[config.mk]
export PLATFORM = ihp-sg13g2
export DESIGN_NAME = vga_scan_ctrl
export DESIGN_NICKNAME = d
export VERILOG_FILES = /design/src/rtl/vga_timing_pkg.sv /design/src/rtl/vga_pipe_delay.sv /design/src/rtl/vga_scan_ctrl.sv
export SDC_FILE = /design/constraint.sdc
export NUM_CORES = 1
export LEC_CHECK = 0
export BUFFER_PORTS_ARGS = -buffer_cell sg13g2_buf_1
export CAP_MARGIN = 20
export CORE_MARGIN = 35
export CORE_UTILIZATION = 52
export CTS_BUF_LIST = sg13g2_buf_8
export CTS_CLUSTER_SIZE = 6
export DETAILED_ROUTE_END_ITERATION = 7
export PLACE_DENSITY_LB_ADDON = 0.25
export SETUP_SLACK_MARGIN = 0.15
export SKIP_CTS_REPAIR_TIMING = 1
export SLEW_MARGIN = 30
export SYNTH_ARGS = -nofsm -noshare
export SYNTH_HDL_FRONTEND = slang
export SYNTH_HIERARCHICAL = 1
export SYNTH_SLANG_ARGS = --single-unit
[constraint.sdc]
create_clock -name clk -period 1.2 [get_ports clk]
set_input_delay 0.3 -clock clk [delete_from_list [all_inputs] [get_ports clk]]
set_output_delay 0.3 -clock clk [all_outputs]
set_load 0.1 [all_outputs]
[src/rtl/vga_timing_pkg.sv]
// Shared timing constants and control-bundle types for the 640x480@60 Hz scan path.
package vga_timing_pkg;

  localparam int H_ACTIVE = 640;
  localparam int H_FP     = 16;
  localparam int H_SYNC   = 96;
  localparam int H_BP     = 48;
  localparam int H_TOTAL  = H_ACTIVE + H_FP + H_SYNC + H_BP;

  localparam int V_ACTIVE = 480;
  localparam int V_FP     = 10;
  localparam int V_SYNC   = 2;
  localparam int V_BP     = 33;
  localparam int V_TOTAL  = V_ACTIVE + V_FP + V_SYNC + V_BP;

  localparam int H_SYNC_START = H_ACTIVE + H_FP;
  localparam int H_SYNC_END   = H_SYNC_START + H_SYNC - 1;
  localparam int V_SYNC_START = V_ACTIVE + V_FP;
  localparam int V_SYNC_END   = V_SYNC_START + V_SYNC - 1;

  localparam int PIPE_LAT     = 2;
  localparam int FRAME_PIXELS = 307200;

  localparam logic [3:0] MODE_PASS = 4'b0001;

  // Per-pixel control bits that travel alongside the ROM/core data path
  typedef struct packed {
    logic active;
    logic hs;
    logic vs;
  } scan_ctl_t;

endpackage

[src/rtl/vga_pipe_delay.sv]
// Fixed-depth shift register with a loadable reset value, used to align control bits with pixel data.
module vga_pipe_delay #(
  parameter int DEPTH = 3,
  parameter int WIDTH = 3
) (
  input  logic             clk,
  input  logic             rst,
  input  logic [WIDTH-1:0] rst_val,
  input  logic [WIDTH-1:0] din,
  output logic [WIDTH-1:0] dout
);

  logic [DEPTH-1:0][WIDTH-1:0] stage_r;

  // Shift one stage per clock; reset loads every stage with rst_val
  always_ff @(posedge clk) begin
    if (rst) begin
      stage_r <= {DEPTH{rst_val}};
    end else begin
      stage_r[0] <= din;
      for (int i = 1; i < DEPTH; i++) begin
        stage_r[i] <= stage_r[i-1];
      end
    end
  end

  assign dout = stage_r[DEPTH-1];

endmodule

[src/rtl/vga_scan_ctrl.sv]
// Raster scan controller: pixel counters, row-major ROM addressing, frame-stable
// colour mode and sync/blank alignment with the ROM plus core latency.
module vga_scan_ctrl #(
  parameter int H_ACTIVE = vga_timing_pkg::H_ACTIVE,
  parameter int H_FP     = vga_timing_pkg::H_FP,
  parameter int H_SYNC   = vga_timing_pkg::H_SYNC,
  parameter int H_BP     = vga_timing_pkg::H_BP,
  parameter int V_ACTIVE = vga_timing_pkg::V_ACTIVE,
  parameter int V_FP     = vga_timing_pkg::V_FP,
  parameter int V_SYNC   = vga_timing_pkg::V_SYNC,
  parameter int V_BP     = vga_timing_pkg::V_BP,
  parameter int PIPE_LAT = vga_timing_pkg::PIPE_LAT
) (
  input  logic        clk,
  input  logic        rst,
  input  logic [3:0]  mode_req,
  input  logic [11:0] ripe_color,
  output logic [18:0] picture_addr,
  output logic [3:0]  state_info,
  output logic        frame_start,
  output logic        vga_hs,
  output logic        vga_vs,
  output logic [3:0]  vga_r,
  output logic [3:0]  vga_g,
  output logic [3:0]  vga_b
);

  import vga_timing_pkg::MODE_PASS;
  import vga_timing_pkg::scan_ctl_t;

  localparam int H_TOT    = H_ACTIVE + H_FP + H_SYNC + H_BP;
  localparam int V_TOT    = V_ACTIVE + V_FP + V_SYNC + V_BP;
  localparam int HS_FIRST = H_ACTIVE + H_FP;
  localparam int HS_LAST  = HS_FIRST + H_SYNC - 1;
  localparam int VS_FIRST = V_ACTIVE + V_FP;
  localparam int VS_LAST  = VS_FIRST + V_SYNC - 1;
  localparam int PIX_LAST = H_ACTIVE * V_ACTIVE - 1;
  localparam int HW       = $clog2(H_TOT);
  localparam int VW       = $clog2(V_TOT);
  localparam int DEPTH    = PIPE_LAT + 1;
  localparam scan_ctl_t CTL_IDLE = '{active: 1'b0, hs: 1'b1, vs: 1'b1};

  logic [HW-1:0] h_cnt_r;
  logic [VW-1:0] v_cnt_r;
  logic          origin_r;
  logic [18:0]   addr_r;
  logic [3:0]    state_r;
  logic [11:0]   rgb_r;
  logic          h_last_s;
  logic          v_last_s;
  logic          addr_last_s;
  logic          mode_load_s;
  scan_ctl_t     ctl0_s;
  scan_ctl_t     ctl_d_s;

  // Stage-0 decode of the current raster position
  always_comb begin
    h_last_s      = (h_cnt_r == HW'(H_TOT - 1));
    v_last_s      = (v_cnt_r == VW'(V_TOT - 1));
    addr_last_s   = (addr_r == 19'(PIX_LAST));
    mode_load_s   = (h_cnt_r == {HW{1'b0}}) && (v_cnt_r == VW'(V_ACTIVE));
    ctl0_s.active = (h_cnt_r < HW'(H_ACTIVE)) && (v_cnt_r < VW'(V_ACTIVE));
    ctl0_s.hs     = !((h_cnt_r >= HW'(HS_FIRST)) && (h_cnt_r <= HW'(HS_LAST)));
    ctl0_s.vs     = !((v_cnt_r >= VW'(VS_FIRST)) && (v_cnt_r <= VW'(VS_LAST)));
  end

  // Raster counters; origin_r flags the first pixel of every frame
  always_ff @(posedge clk) begin
    if (rst) begin
      h_cnt_r  <= {HW{1'b0}};
      v_cnt_r  <= {VW{1'b0}};
      origin_r <= 1'b1;
    end else begin
      origin_r <= h_last_s && v_last_s;
      if (h_last_s) begin
        h_cnt_r <= {HW{1'b0}};
        v_cnt_r <= v_last_s ? {VW{1'b0}} : v_cnt_r + VW'(1);
      end else begin
        h_cnt_r <= h_cnt_r + HW'(1);
        v_cnt_r <= v_cnt_r;
      end
    end
  end

  // Address advances only over active pixels and parks on the last one until the frame wraps
  always_ff @(posedge clk) begin
    if (rst) begin
      addr_r <= 19'd0;
    end else if (h_last_s && v_last_s) begin
      addr_r <= 19'd0;
    end else if (ctl0_s.active && !addr_last_s) begin
      addr_r <= addr_r + 19'd1;
    end else begin
      addr_r <= addr_r;
    end
  end

  // Colour mode is latched once per frame, after the last active line has drained
  always_ff @(posedge clk) begin
    if (rst) begin
      state_r <= MODE_PASS;
    end else if (mode_load_s) begin
      state_r <= mode_req;
    end else begin
      state_r <= state_r;
    end
  end

  vga_pipe_delay #(
    .DEPTH(DEPTH),
    .WIDTH($bits(scan_ctl_t))
  ) u_ctl_delay (
    .clk    (clk),
    .rst    (rst),
    .rst_val(CTL_IDLE),
    .din    (ctl0_s),
    .dout   (ctl_d_s)
  );

  // Pixel capture lands in the same cycle as the delayed control bits, which then blank it
  always_ff @(posedge clk) begin
    if (rst) begin
      rgb_r <= 12'h000;
    end else begin
      rgb_r <= ripe_color;
    end
  end

  assign vga_r        = ctl_d_s.active ? rgb_r[11:8] : 4'd0;
  assign vga_g        = ctl_d_s.active ? rgb_r[7:4]  : 4'd0;
  assign vga_b        = ctl_d_s.active ? rgb_r[3:0]  : 4'd0;
  assign vga_hs       = ctl_d_s.hs;
  assign vga_vs       = ctl_d_s.vs;
  assign frame_start  = origin_r & ~rst;
  assign picture_addr = addr_r;
  assign state_info   = state_r;

endmodule

[After elaboration in Yosys (flattened, before gate mapping)]
Index checks and enable logic that the tools add are counted.
Storage, ports and cells
  latch bits: 0
  output and inout port bits: 38
  RAM bits: 0
  bits of input ports: 18
  memories kept: 0
  word-level logic and storage cells: 40
  register bits after elaboration: 65
  ROM bits: 0
Operators by class
  $lt $le $gt $ge: 6
  div/mod/pow operators: 0
  shift-type cells: 0
  multipliers: 0
  reduce and logical (&&, ||, !) cells: 12
  bitwise operators: 2
  add/subtract/negate cells: 3
  equality and inequality tests: 4
  multiplexer cells: 4
Operators with widths (number)
  $add 10x1->10 const B: 2
  $eq 10x10->1 const B: 2
  $add 19x1->19 const B: 1
  $eq 19x19->1 const B: 1
  $mux 4: 3
  $eq 10x9->1 const B: 1
  $ge 10x10->1 const B: 1
  $ge 10x9->1 const B: 1
  $le 10x10->1 const B: 1
  $le 10x9->1 const B: 1
  $logic_not 10->1: 1
  $lt 10x10->1 const B: 1
  $lt 10x9->1 const B: 1
  $mux 10: 1
  $logic_and 1x1->1: 6
  $reduce_or 2->1: 2
  $logic_not 1->1: 3
  $and 1x1->1: 1
  $not 1->1: 1

[Logic depth before layout (Yosys ltp)]
Gate-level depths: netlist of run 1.
  word-level depth: 3
  depth in mapped cells: 7
  mapped depth without buffers: 6

[Modules after synthesis]
The synthesis of run 1 kept the hierarchy.
By module, submodules not included
  vga_scan_ctrl: cells an instance 284, times used 1, sequential area each 2743.4 um^2, area an instance 5020.4 um^2
  vga_pipe_delay: cells an instance 23, times used 1, sequential area each 440.9 um^2, area an instance 678.6 um^2

[Worst setup path before layout of run 1]
No wires, ideal clock.
  kind: reg2reg
  from: reg addr_r[6], in the netlist picture_addr[6]
  to: reg addr_r[1], in the netlist picture_addr[1]
  path slack: -331 ps
  clock period less this slack: 1531 ps
  data required time: 1075 ps
  setup time: 125 ps
  cell stages (with the launch flop): 6
  buffers on the path: 0
  arrival time: 1406 ps
  cell sequence: dfrbpq_1 nand4_1 nor4_2 a21oi_1 a21o_1 a21oi_1
Between the ends
  longest elaborated chain between the ends: 3
RTL lines
  start: declaration: line vga_scan_ctrl.sv:46  | logic [18:0] addr_r;
  start signal: assignment: line vga_scan_ctrl.sv:92  | addr_r <= addr_r + 19'd1;
  start signal: assignment: line vga_scan_ctrl.sv:94  | addr_r <= addr_r;
  $eq 19x19->1: line vga_scan_ctrl.sv:60  | addr_last_s = (addr_r == 19'(PIX_LAST));
  $logic_not 1->1: line vga_scan_ctrl.sv:91  | end else if (ctl0_s.active && !addr_last_s) begin
  $logic_and 1x1->1: line vga_scan_ctrl.sv:91
No other way between the ends.
A chain may end at the register's enable or synchronous reset.

[Worst setup path after layout of run 1]
  from: reg h_cnt_r[0]
  to: reg v_cnt_r[6]
Between the ends
  longest elaborated chain between the ends: 1
RTL lines
  start: declaration: line vga_scan_ctrl.sv:43  | logic [HW-1:0] h_cnt_r;
  start signal: assignment: line vga_scan_ctrl.sv:70  | h_cnt_r <= {HW{1'b0}};
  start signal: assignment: line vga_scan_ctrl.sv:76  | h_cnt_r <= {HW{1'b0}};
  start signal: assignment: line vga_scan_ctrl.sv:79  | h_cnt_r <= h_cnt_r + HW'(1);
  $eq 10x10->1: line vga_scan_ctrl.sv:58  | h_last_s = (h_cnt_r == HW'(H_TOT - 1));
  end signal: assignment: line vga_scan_ctrl.sv:71  | v_cnt_r <= {VW{1'b0}};
  end signal: assignment: line vga_scan_ctrl.sv:77  | v_cnt_r <= v_last_s ? {VW{1'b0}} : v_cnt_r + VW'(1);
  end signal: assignment: line vga_scan_ctrl.sv:80  | v_cnt_r <= v_cnt_r;
  end: declaration: line vga_scan_ctrl.sv:44  | logic [VW-1:0] v_cnt_r;
No other way between the ends.

==> flow_summary.html, run 1 <==
<table>
<tr><th>Metric</th><th>Value</th></tr>
<tr><th colspan="2">Run status</th></tr>
<tr><td>Result of the run</td><td>finished with violations</td></tr>
<tr><td>Violations in the final reports</td><td>max-fanout violations, negative setup slack</td></tr>
<tr><th colspan="2">CTS</th></tr>
<tr><td>TritonCTS clock tree</td><td>built</td></tr>
<tr><td>Number of buffers created by CTS</td><td>17</td></tr>
<tr><td>Clock root buffer</td><td>sg13g2_buf_8</td></tr>
<tr><td>Clock-pin slew reported for the worst setup and hold paths after clock tree synthesis</td><td>30 ps</td></tr>
<tr><td>Clock buffer depth</td><td>2</td></tr>
<tr><td>Number of sinks driven by the clock tree</td><td>65</td></tr>
<tr><td>Insertion delay of the later-clocked pin in the worst-skew pair</td><td>roughly 220 ps</td></tr>
<tr><td>Number of H-tree levels</td><td>4</td></tr>
<tr><th colspan="2">Critical path</th></tr>
<tr><td>Worst path arrival time</td><td>1360 ps</td></tr>
<tr><td>Endpoint kind of the worst setup timing path</td><td>flip-flop</td></tr>
<tr><td>Required arrival time at the worst endpoint</td><td>between 1000 and 1500 ps</td></tr>
<tr><td>CP Class</td><td>flip-flop to flip-flop</td></tr>
<tr><td>Kind of start point of the critical path</td><td>flip-flop</td></tr>
<tr><td>Crit Reg-Reg Startpoint</td><td>h_cnt_r[0]</td></tr>
<tr><td>Worst setup path startpoint</td><td>h_cnt_r[0]</td></tr>
<tr><td>Maximum fanout count along the critical path</td><td>5</td></tr>
<tr><th colspan="2">Floorplan</th></tr>
<tr><td>Die Y-Extent</td><td>~170 um</td></tr>
<tr><td>Row count</td><td>26</td></tr>
<tr><td>Die X</td><td>174.7 um</td></tr>
<tr><td>Initial cell density of the core</td><td>approximately 55%</td></tr>
<tr><td>Floorplan Core Area</td><td>0.01028 mm^2</td></tr>
<tr><td>Total Die Area</td><td>0.03052 mm^2</td></tr>
<tr><td>Tap cells</td><td>0</td></tr>
<tr><td>IO Pins</td><td>56</td></tr>
<tr><th colspan="2">Hold path</th></tr>
<tr><td>Worst Hold Launch</td><td>ripe_color[1]</td></tr>
<tr><td>Classification of the worst-slack hold path</td><td>input pin to flip-flop</td></tr>
<tr><th colspan="2">Finish</th></tr>
<tr><td>Post-Layout Cell Count</td><td>around 520</td></tr>
<tr><td>Most frequent cells in the layout</td><td>sg13g2_tiehi, sg13g2_buf_1, sg13g2_buf_8, sg13g2_dfrbpq_1, sg13g2_buf_2</td></tr>
<tr><td>Layout overhead on the synthesized area</td><td>41.58%</td></tr>
<tr><td>Final instance area</td><td>around 0.008 mm^2</td></tr>
<tr><td>Count of nets after finishing</td><td>520</td></tr>
<tr><td>Antenna fix cells</td><td>0</td></tr>
<tr><td>Most common cell after layout, fill and taps aside</td><td>sg13g2_tiehi</td></tr>
<tr><td>Finished Core Util</td><td>about four fifths</td></tr>
<tr><td>Fraction of final layout cells with drive strength greater than 1</td><td>27.57%</td></tr>
<tr><th colspan="2">Detailed routing</th></tr>
<tr><td>Wire length reported by the detailed router</td><td>11880 um</td></tr>
<tr><td>Number of design-rule violations left by the first detailed-router iteration</td><td>roughly 130</td></tr>
<tr><td>First-pass iteration count of the detailed router</td><td>4</td></tr>
<tr><td>Antenna Nets Post-Route</td><td>0</td></tr>
<tr><td>Number of design rule violations left after detail routing</td><td>0</td></tr>
<tr><td>Via Count</td><td>2633</td></tr>
<tr><td>Average wire length per cell after detail routing</td><td>23.06 um</td></tr>
<tr><td>Drt via density</td><td>around 5.1</td></tr>
<tr><th colspan="2">Timing</th></tr>
<tr><td>Setup tns final</td><td>-354.3 ps</td></tr>
<tr><td>Transition time at the pin with the least slew margin</td><td>between 200 and 250 ps</td></tr>
<tr><td>Total count of max-transition violations in the final report</td><td>0</td></tr>
<tr><td>Number of max-fanout violations in the final report</td><td>1</td></tr>
<tr><td>Number of failing hold endpoints at the final stage</td><td>0</td></tr>
<tr><td>Setup Viol. Count Final</td><td>12</td></tr>
<tr><td>Worst setup skew after layout</td><td>approximately 6.3 ps</td></tr>
<tr><td>Relative slew margins</td><td>approximately 90%</td></tr>
<tr><td>Post-layout minimum cycle time</td><td>between 1000 and 1500 ps</td></tr>
<tr><td>Peak clock frequency supported by timing</td><td>approximately 800 MHz</td></tr>
<tr><td>RSZ-0062 raised after global routing</td><td>yes</td></tr>
<tr><td>Least setup slack across all paths after layout</td><td>-70.92 ps</td></tr>
<tr><td>Minimum hold slack</td><td>around 220 ps</td></tr>
<tr><td>Period utilisation layout</td><td>105.9%</td></tr>
<tr><th colspan="2">Global routing</th></tr>
<tr><td>Layer with the highest usage</td><td>Metal2</td></tr>
<tr><td>Congestion Overflow GR</td><td>0</td></tr>
<tr><td>Metal4 track utilization from global routing</td><td>0%</td></tr>
<tr><td>Largest net degree at the start of global routing</td><td>17</td></tr>
<tr><td>First-pass GRT wire length</td><td>roughly 16000 um</td></tr>
<tr><td>Metal3 Use GR</td><td>7.459%</td></tr>
<tr><td>Metal2 usage in global routing</td><td>between 10% and 20%</td></tr>
<tr><td>Initial antenna violation count</td><td>0</td></tr>
<tr><td>Total Routing Usage GR</td><td>4.723%</td></tr>
<tr><td>Via count of the first global-routing pass</td><td>2502</td></tr>
<tr><th colspan="2">Place</th></tr>
<tr><td>Number of buffers inserted by port buffering</td><td>55</td></tr>
<tr><td>Estimated wirelength of the detail-placed design</td><td>approximately 8500 um</td></tr>
<tr><td>Total placed cells including tap cells</td><td>roughly 460</td></tr>
<tr><td>Final weighted congestion in routability-driven placement</td><td>0.5042</td></tr>
<tr><td>Instance area after placement</td><td>0.007038 mm^2</td></tr>
<tr><td>Pre-CTS setup slack</td><td>-96.73 ps</td></tr>
<tr><th colspan="2">Power and ir drop</th></tr>
<tr><td>Pwr/cell area</td><td>626.6 mW/mm^2</td></tr>
<tr><td>Leakage</td><td>approximately 200 nW</td></tr>
<tr><td>Overall power after layout</td><td>around 5 mW</td></tr>
<tr><td>Worst vdd rail ir drop</td><td>approximately 10000 uV</td></tr>
<tr><th colspan="2">Synth</th></tr>
<tr><td>Post-synthesis share of cell area spent on xor and xnor gates</td><td>~6.6%</td></tr>
<tr><td>Dominant combinational cell family by area after synthesis</td><td>simple AND/OR/NAND/NOR gates</td></tr>
<tr><td>Sequential cell area fraction in the yosys report</td><td>55.87%</td></tr>
<tr><td>Share of the synthesized area in compound gates (AO/OA/AOI/OAI)</td><td>under 10%</td></tr>
<tr><td>Synth Area per Inst</td><td>between 15 and 20 um^2</td></tr>
<tr><td>Register bit count reported by yosys</td><td>between 60 and 70</td></tr>
<tr><td>Synth Warn #</td><td>4</td></tr>
<tr><td>Post-Syn Area</td><td>0.005699 mm^2</td></tr>
<tr><td>Basic-gate share of the synthesized area counting and, or, nand and nor cells</td><td>around a quarter</td></tr>
<tr><td>Count of mapped cells out of synthesis</td><td>approximately 310</td></tr>
<tr><td>Fraction of synthesized area in multiplexers</td><td>3.820%</td></tr>
<tr><td>Number of library cell types mapped by synthesis</td><td>31</td></tr>
<tr><th colspan="2">Run</th></tr>
<tr><td>Number of max-capacitance violations reported</td><td>0</td></tr>
</table>
==> power breakdown <==
part,internal (mW),switching [mW]
Clock,1.07,0.628
Combinational,0.137,0.227
Sequential,2.98,0.0164
==> cells in the mapped netlist <==
cell / count / area share, %
sg13g2_nand3b_1: 2 / 0.45
sg13g2_or4_1: 2 / 0.51
sg13g2_inv_1: 11 / 1.1
sg13g2_buf_1: 11 / 1.4
sg13g2_nor2_1: 33 / 4.2
sg13g2_a21oi_1: 12 / 1.9
sg13g2_tielo: 1 / 0.13
sg13g2_nor2b_1: 15 / 2.4
sg13g2_xnor2_1: 7 / 1.8
sg13g2_nand3_1: 12 / 1.9
sg13g2_nor4_1: 5 / 0.96
sg13g2_a221oi_1: 2 / 0.51
sg13g2_nand2_1: 14 / 1.8
sg13g2_dfrbpq_1: 65 / 56
sg13g2_o21ai_1: 2 / 0.32
sg13g2_nor4_2: 2 / 0.76
sg13g2_and4_1: 6 / 1.5
sg13g2_buf_8: 2 / 0.83
sg13g2_xor2_1: 19 / 4.8
sg13g2_mux2_1: 12 / 3.8
sg13g2_nand2b_1: 4 / 0.64
sg13g2_or3_1: 3 / 0.67
sg13g2_and2_1: 20 / 3.2
sg13g2_and3_1: 4 / 0.89
sg13g2_nor3_1: 14 / 2.2
sg13g2_tiehi: 2 / 0.25
sg13g2_nand4_1: 16 / 3.1
sg13g2_buf_16: 1 / 0.80
sg13g2_or2_1: 5 / 0.80
sg13g2_buf_2: 2 / 0.32
sg13g2_a21o_1: 1 / 0.22
==> path summary, 6_finish.rpt <==
check                                           end  cells after the start  slack (ps)
worst max register to register           v_cnt_r[6]                      7         -70
worst min-delay path                       rgb_r[1]                      2         220
worst min register to register  u_ctl_delay/dout[2]                      1         300
worst max-delay path                     v_cnt_r[6]                      7         -70
==> worst max-delay path: stages (launching register included) <==
cell and delay (ps):
sg13g2_dfrbpq_2 190, sg13g2_nand4_1 170, sg13g2_nor4_2 180, sg13g2_buf_2 160, sg13g2_buf_8 100, sg13g2_nand4_1 130, sg13g2_xor2_1 140, sg13g2_nor2_1 70
==> final cells by class <==
cell class | instances | area (um^2)
sequential | 65 | 3231
multi-input combinational | 212 | 2420
fill | 413 | 2215
timing repair buffer | 121 | 1335
tie | 74 | 537.1
clock buffer | 17 | 401.0
clock inverter | 15 | 81.65
inverter | 11 | 61.69
==> cell families after synthesis <==
logic type	Yosys count
AOI/OAI and AO/OA	17
xor gates and xnor gates	26
buffers and inverters	27
DFF	65
muxes	12
other	3
and+or+nand+nor	157
==> registers in the layout (all words and copies together), names as in the netlist <==
signal and cells:
u_ctl_delay/dout 3, picture_addr 19, v_cnt_r 10, u_ctl_delay/stage_r 6
rgb_r 12, state_info 4, origin_r 1, h_cnt_r 10
==> routing by layer <==
layer / wire (um) / vias to the layer above
Metal1: - / 1424
Metal4: 320 / 0
Metal3: 4906 / 49
Metal2: 6649 / 1160
Metal5: 0 / -
(Power assumes the default switching activity.)
==> run 2: changes to the inputs <==
Settings changed: CELL_PAD_IN_SITES_DETAIL_PLACEMENT from default to 0, CELL_PAD_IN_SITES_GLOBAL_PLACEMENT from default to 1, CORE_UTILIZATION 52 to 42.
==> flow_summary.html, run 2 (same netlist as run 1, synthesis figures left out) <==
<table>
<tr><th>Metric</th><th>Value</th></tr>
<tr><th colspan="2">Run status</th></tr>
<tr><td>Result of the run</td><td>finished with violations</td></tr>
<tr><td>Violations in the final reports</td><td>max-fanout violations, negative setup slack</td></tr>
<tr><th colspan="2">Hold path</th></tr>
<tr><td>Classification of the worst-slack hold path</td><td>input pin to flip-flop</td></tr>
<tr><th colspan="2">Floorplan</th></tr>
<tr><td>Row count</td><td>30 (+15%)</td></tr>
<tr><td>IO Pins</td><td>56 (unchanged)</td></tr>
<tr><td>Total Die Area</td><td>0.03478 mm^2 (+14%)</td></tr>
<tr><td>Die X</td><td>186.5 um (+6.8%)</td></tr>
<tr><td>Die Y-Extent</td><td>186.5 um (+6.8%)</td></tr>
<tr><td>Floorplan Core Area</td><td>0.01317 mm^2 (+28%)</td></tr>
<tr><td>Initial cell density of the core</td><td>43.26% (-12 points)</td></tr>
<tr><td>Tap cells</td><td>0 (unchanged)</td></tr>
<tr><th colspan="2">Timing</th></tr>
<tr><td>Minimum hold slack</td><td>222.8 ps (-0.3570 ps)</td></tr>
<tr><td>RSZ-0062 raised after global routing</td><td>yes</td></tr>
<tr><td>Peak clock frequency supported by timing</td><td>831.9 MHz (+5.7%)</td></tr>
<tr><td>Number of max-fanout violations in the final report</td><td>1 (unchanged)</td></tr>
<tr><td>Least setup slack across all paths after layout</td><td>-2.133 ps (+68.79 ps)</td></tr>
<tr><td>Total count of max-transition violations in the final report</td><td>0 (unchanged)</td></tr>
<tr><td>Number of failing hold endpoints at the final stage</td><td>0 (unchanged)</td></tr>
<tr><td>Period utilisation layout</td><td>100.2% (-5.7 points)</td></tr>
<tr><td>Relative slew margins</td><td>90.24% (about the same)</td></tr>
<tr><td>Transition time at the pin with the least slew margin</td><td>244.6 ps (-1.560 ps)</td></tr>
<tr><td>Setup Viol. Count Final</td><td>1 (-11)</td></tr>
<tr><td>Post-layout minimum cycle time</td><td>1202 ps (-68.79 ps)</td></tr>
<tr><td>Worst setup skew after layout</td><td>3.556 ps (-2.737 ps)</td></tr>
<tr><th colspan="2">Detailed routing</th></tr>
<tr><td>First-pass iteration count of the detailed router</td><td>4 (unchanged)</td></tr>
<tr><td>Wire length reported by the detailed router</td><td>10980 um (-7.6%)</td></tr>
<tr><td>Metal3 WL</td><td>4603 um (-6.2%)</td></tr>
<tr><td>Via Count</td><td>2510 (-4.7%)</td></tr>
<tr><td>Number of design rule violations left after detail routing</td><td>0 (unchanged)</td></tr>
<tr><td>Antenna Nets Post-Route</td><td>0 (unchanged)</td></tr>
<tr><td>Drt via density</td><td>4.846 (-5.2%)</td></tr>
<tr><td>Number of design-rule violations left by the first detailed-router iteration</td><td>69 (-47%)</td></tr>
<tr><td>Metal4 WL</td><td>160 um (-50%)</td></tr>
<tr><td>Average wire length per cell after detail routing</td><td>21.19 um (-8.1%)</td></tr>
<tr><td>Wire length the detailed router placed on Metal2</td><td>6213 um (-6.6%)</td></tr>
<tr><th colspan="2">Finish</th></tr>
<tr><td>Post-Layout Cell Count</td><td>518 (+0.58%)</td></tr>
<tr><td>Count of nets after finishing</td><td>523 (+0.58%)</td></tr>
<tr><td>Number of flip-flops in the largest register</td><td>19 (unchanged)</td></tr>
<tr><td>Most common cell after layout, fill and taps aside</td><td>sg13g2_tiehi</td></tr>
<tr><td>Antenna fix cells</td><td>0 (unchanged)</td></tr>
<tr><td>Finished Core Util</td><td>61.56% (-17 points)</td></tr>
<tr><td>Most frequent cells in the layout</td><td>sg13g2_tiehi, sg13g2_buf_1, sg13g2_dfrbpq_1, sg13g2_buf_8, sg13g2_buf_2</td></tr>
<tr><td>Fill cell instance count of the final layout</td><td>699 (+69%)</td></tr>
<tr><td>Fraction of final layout cells with drive strength greater than 1</td><td>29.15% (+1.6 points)</td></tr>
<tr><td>Final instance area</td><td>0.008109 mm^2 (+0.49%)</td></tr>
<tr><td>Layout overhead on the synthesized area</td><td>42.28%</td></tr>
<tr><th colspan="2">Place</th></tr>
<tr><td>Total placed cells including tap cells</td><td>462 (-0.22%)</td></tr>
<tr><td>Estimated wirelength of the detail-placed design</td><td>8310 um (-2.2%)</td></tr>
<tr><td>Number of buffers inserted by port buffering</td><td>55 (unchanged)</td></tr>
<tr><td>Instance area after placement</td><td>0.007045 mm^2 (+0.10%)</td></tr>
<tr><td>Final weighted congestion in routability-driven placement</td><td>0.5325 (+5.6%)</td></tr>
<tr><th colspan="2">Critical path</th></tr>
<tr><td>Largest stage delay on the critical path</td><td>220 ps (+30 ps)</td></tr>
<tr><td>Slowest stage cell, crit path</td><td>sg13g2_and4_1</td></tr>
<tr><td>CP Class</td><td>flip-flop to flip-flop</td></tr>
<tr><td>Endpoint kind of the worst setup timing path</td><td>flip-flop</td></tr>
<tr><td>Worst path arrival time</td><td>1310 ps (-50 ps)</td></tr>
<tr><td>Required arrival time at the worst endpoint</td><td>1310 ps (+20 ps)</td></tr>
<tr><td>Maximum fanout count along the critical path</td><td>4 (-1)</td></tr>
<tr><td>Kind of start point of the critical path</td><td>flip-flop</td></tr>
<tr><td>Cell chain of the critical path</td><td>buf_1, or4_1, nor4_2, and4_1, mux2_1, or2_1</td></tr>
<tr><td>Cell class contributing the biggest share of worst-path delay</td><td>simple AND/OR/NAND/NOR gates</td></tr>
<tr><td>Combined buffer and inverter count along the critical path</td><td>1 (-1)</td></tr>
<tr><th colspan="2">Power and ir drop</th></tr>
<tr><td>Overall power after layout</td><td>5.041 mW (-0.29%)</td></tr>
<tr><td>Worst vdd rail ir drop</td><td>8499 uV (-14%)</td></tr>
<tr><td>Pwr/cell area</td><td>621.7 mW/mm^2 (-0.78%)</td></tr>
<tr><td>Leakage</td><td>366.9 nW (+83%)</td></tr>
<tr><th colspan="2">CTS</th></tr>
<tr><td>Insertion delay of the later-clocked pin in the worst-skew pair</td><td>220 ps (about the same)</td></tr>
<tr><td>Clock buffer depth</td><td>2 (unchanged)</td></tr>
<tr><td>Clock-pin slew reported for the worst setup and hold paths after clock tree synthesis</td><td>30 ps (about the same)</td></tr>
<tr><td>Number of sinks driven by the clock tree</td><td>65 (unchanged)</td></tr>
<tr><td>TritonCTS clock tree</td><td>built</td></tr>
<tr><td>Clock root buffer</td><td>sg13g2_buf_8</td></tr>
<tr><td>Number of H-tree levels</td><td>4 (unchanged)</td></tr>
<tr><td>Number of buffers created by CTS</td><td>17 (unchanged)</td></tr>
<tr><th colspan="2">Global routing</th></tr>
<tr><td>Initial antenna violation count</td><td>0 (unchanged)</td></tr>
<tr><td>First-pass GRT wire length</td><td>16030 um (-2.2%)</td></tr>
<tr><td>Congestion Overflow GR</td><td>0 (unchanged)</td></tr>
<tr><td>Via count of the first global-routing pass</td><td>2476 (-1.0%)</td></tr>
<tr><td>Total Routing Usage GR</td><td>4.145% (-0.58 points)</td></tr>
<tr><td>Largest net degree at the start of global routing</td><td>17 (unchanged)</td></tr>
<tr><th colspan="2">Run</th></tr>
<tr><td>Number of max-capacitance violations reported</td><td>0 (unchanged)</td></tr>
</table>
[run 2: power breakdown]
part           total (mW)  internal (mW)  switching (mW)
Sequential           2.99           2.98          0.0135
Combinational       0.350          0.128           0.223
Clock                1.70           1.07           0.630
Total                5.04           4.17           0.866
[run 2: stage by stage]
step,TNS [ps],worst slack [ps]
global placement,-9.723,-5.037
floorplan,-440.6,-57.20
CTS,-38.68,-7.662
finish,-2.133,-2.133
detailed placement,0,4.406
global route,-706.3,-75.20
[run 2: worst reg2reg max path: cells and delay by family (launching register included)]
kind	cells	stage delay, ps
DFF	1	180
and+or+nand+nor	4	630
muxes	1	180
buffers and inverters	1	100
[run 2: layer usage]
metal   vias to the layer above  global-route usage [%]  part of all wire (%)
Metal1                     1434                       -                     -
Metal2                     1047                   10.41                    57
Metal3                       29                   6.569                    42
Metal4                        0                       0                   1.5
Metal5                        -                       0                     0
[run 2: final cells by class]
cell class | instances | area (um^2) | share of cell area (%)
sequential | 65 | 3233 | 39.87
tie | 74 | 537.1 | 6.623
timing repair buffer | 124 | 1330 | 16.40
inverter | 11 | 63.50 | 0.7832
clock buffer | 17 | 401.0 | 4.945
multi-input combinational | 212 | 2462 | 30.36
clock inverter | 15 | 81.65 | 1.007
[run 2: final timing paths]
path	from	to	slack (ps)	cells past startpoint
setup / recovery	h_cnt_r[1]	state_info[0]	-2	6
hold / removal	ripe_color[7]	rgb_r[7]	220	2
setup reg to reg	h_cnt_r[1]	state_info[0]	-2	6
hold reg to reg	u_ctl_delay/stage_r[5]	u_ctl_delay/dout[2]	300	1
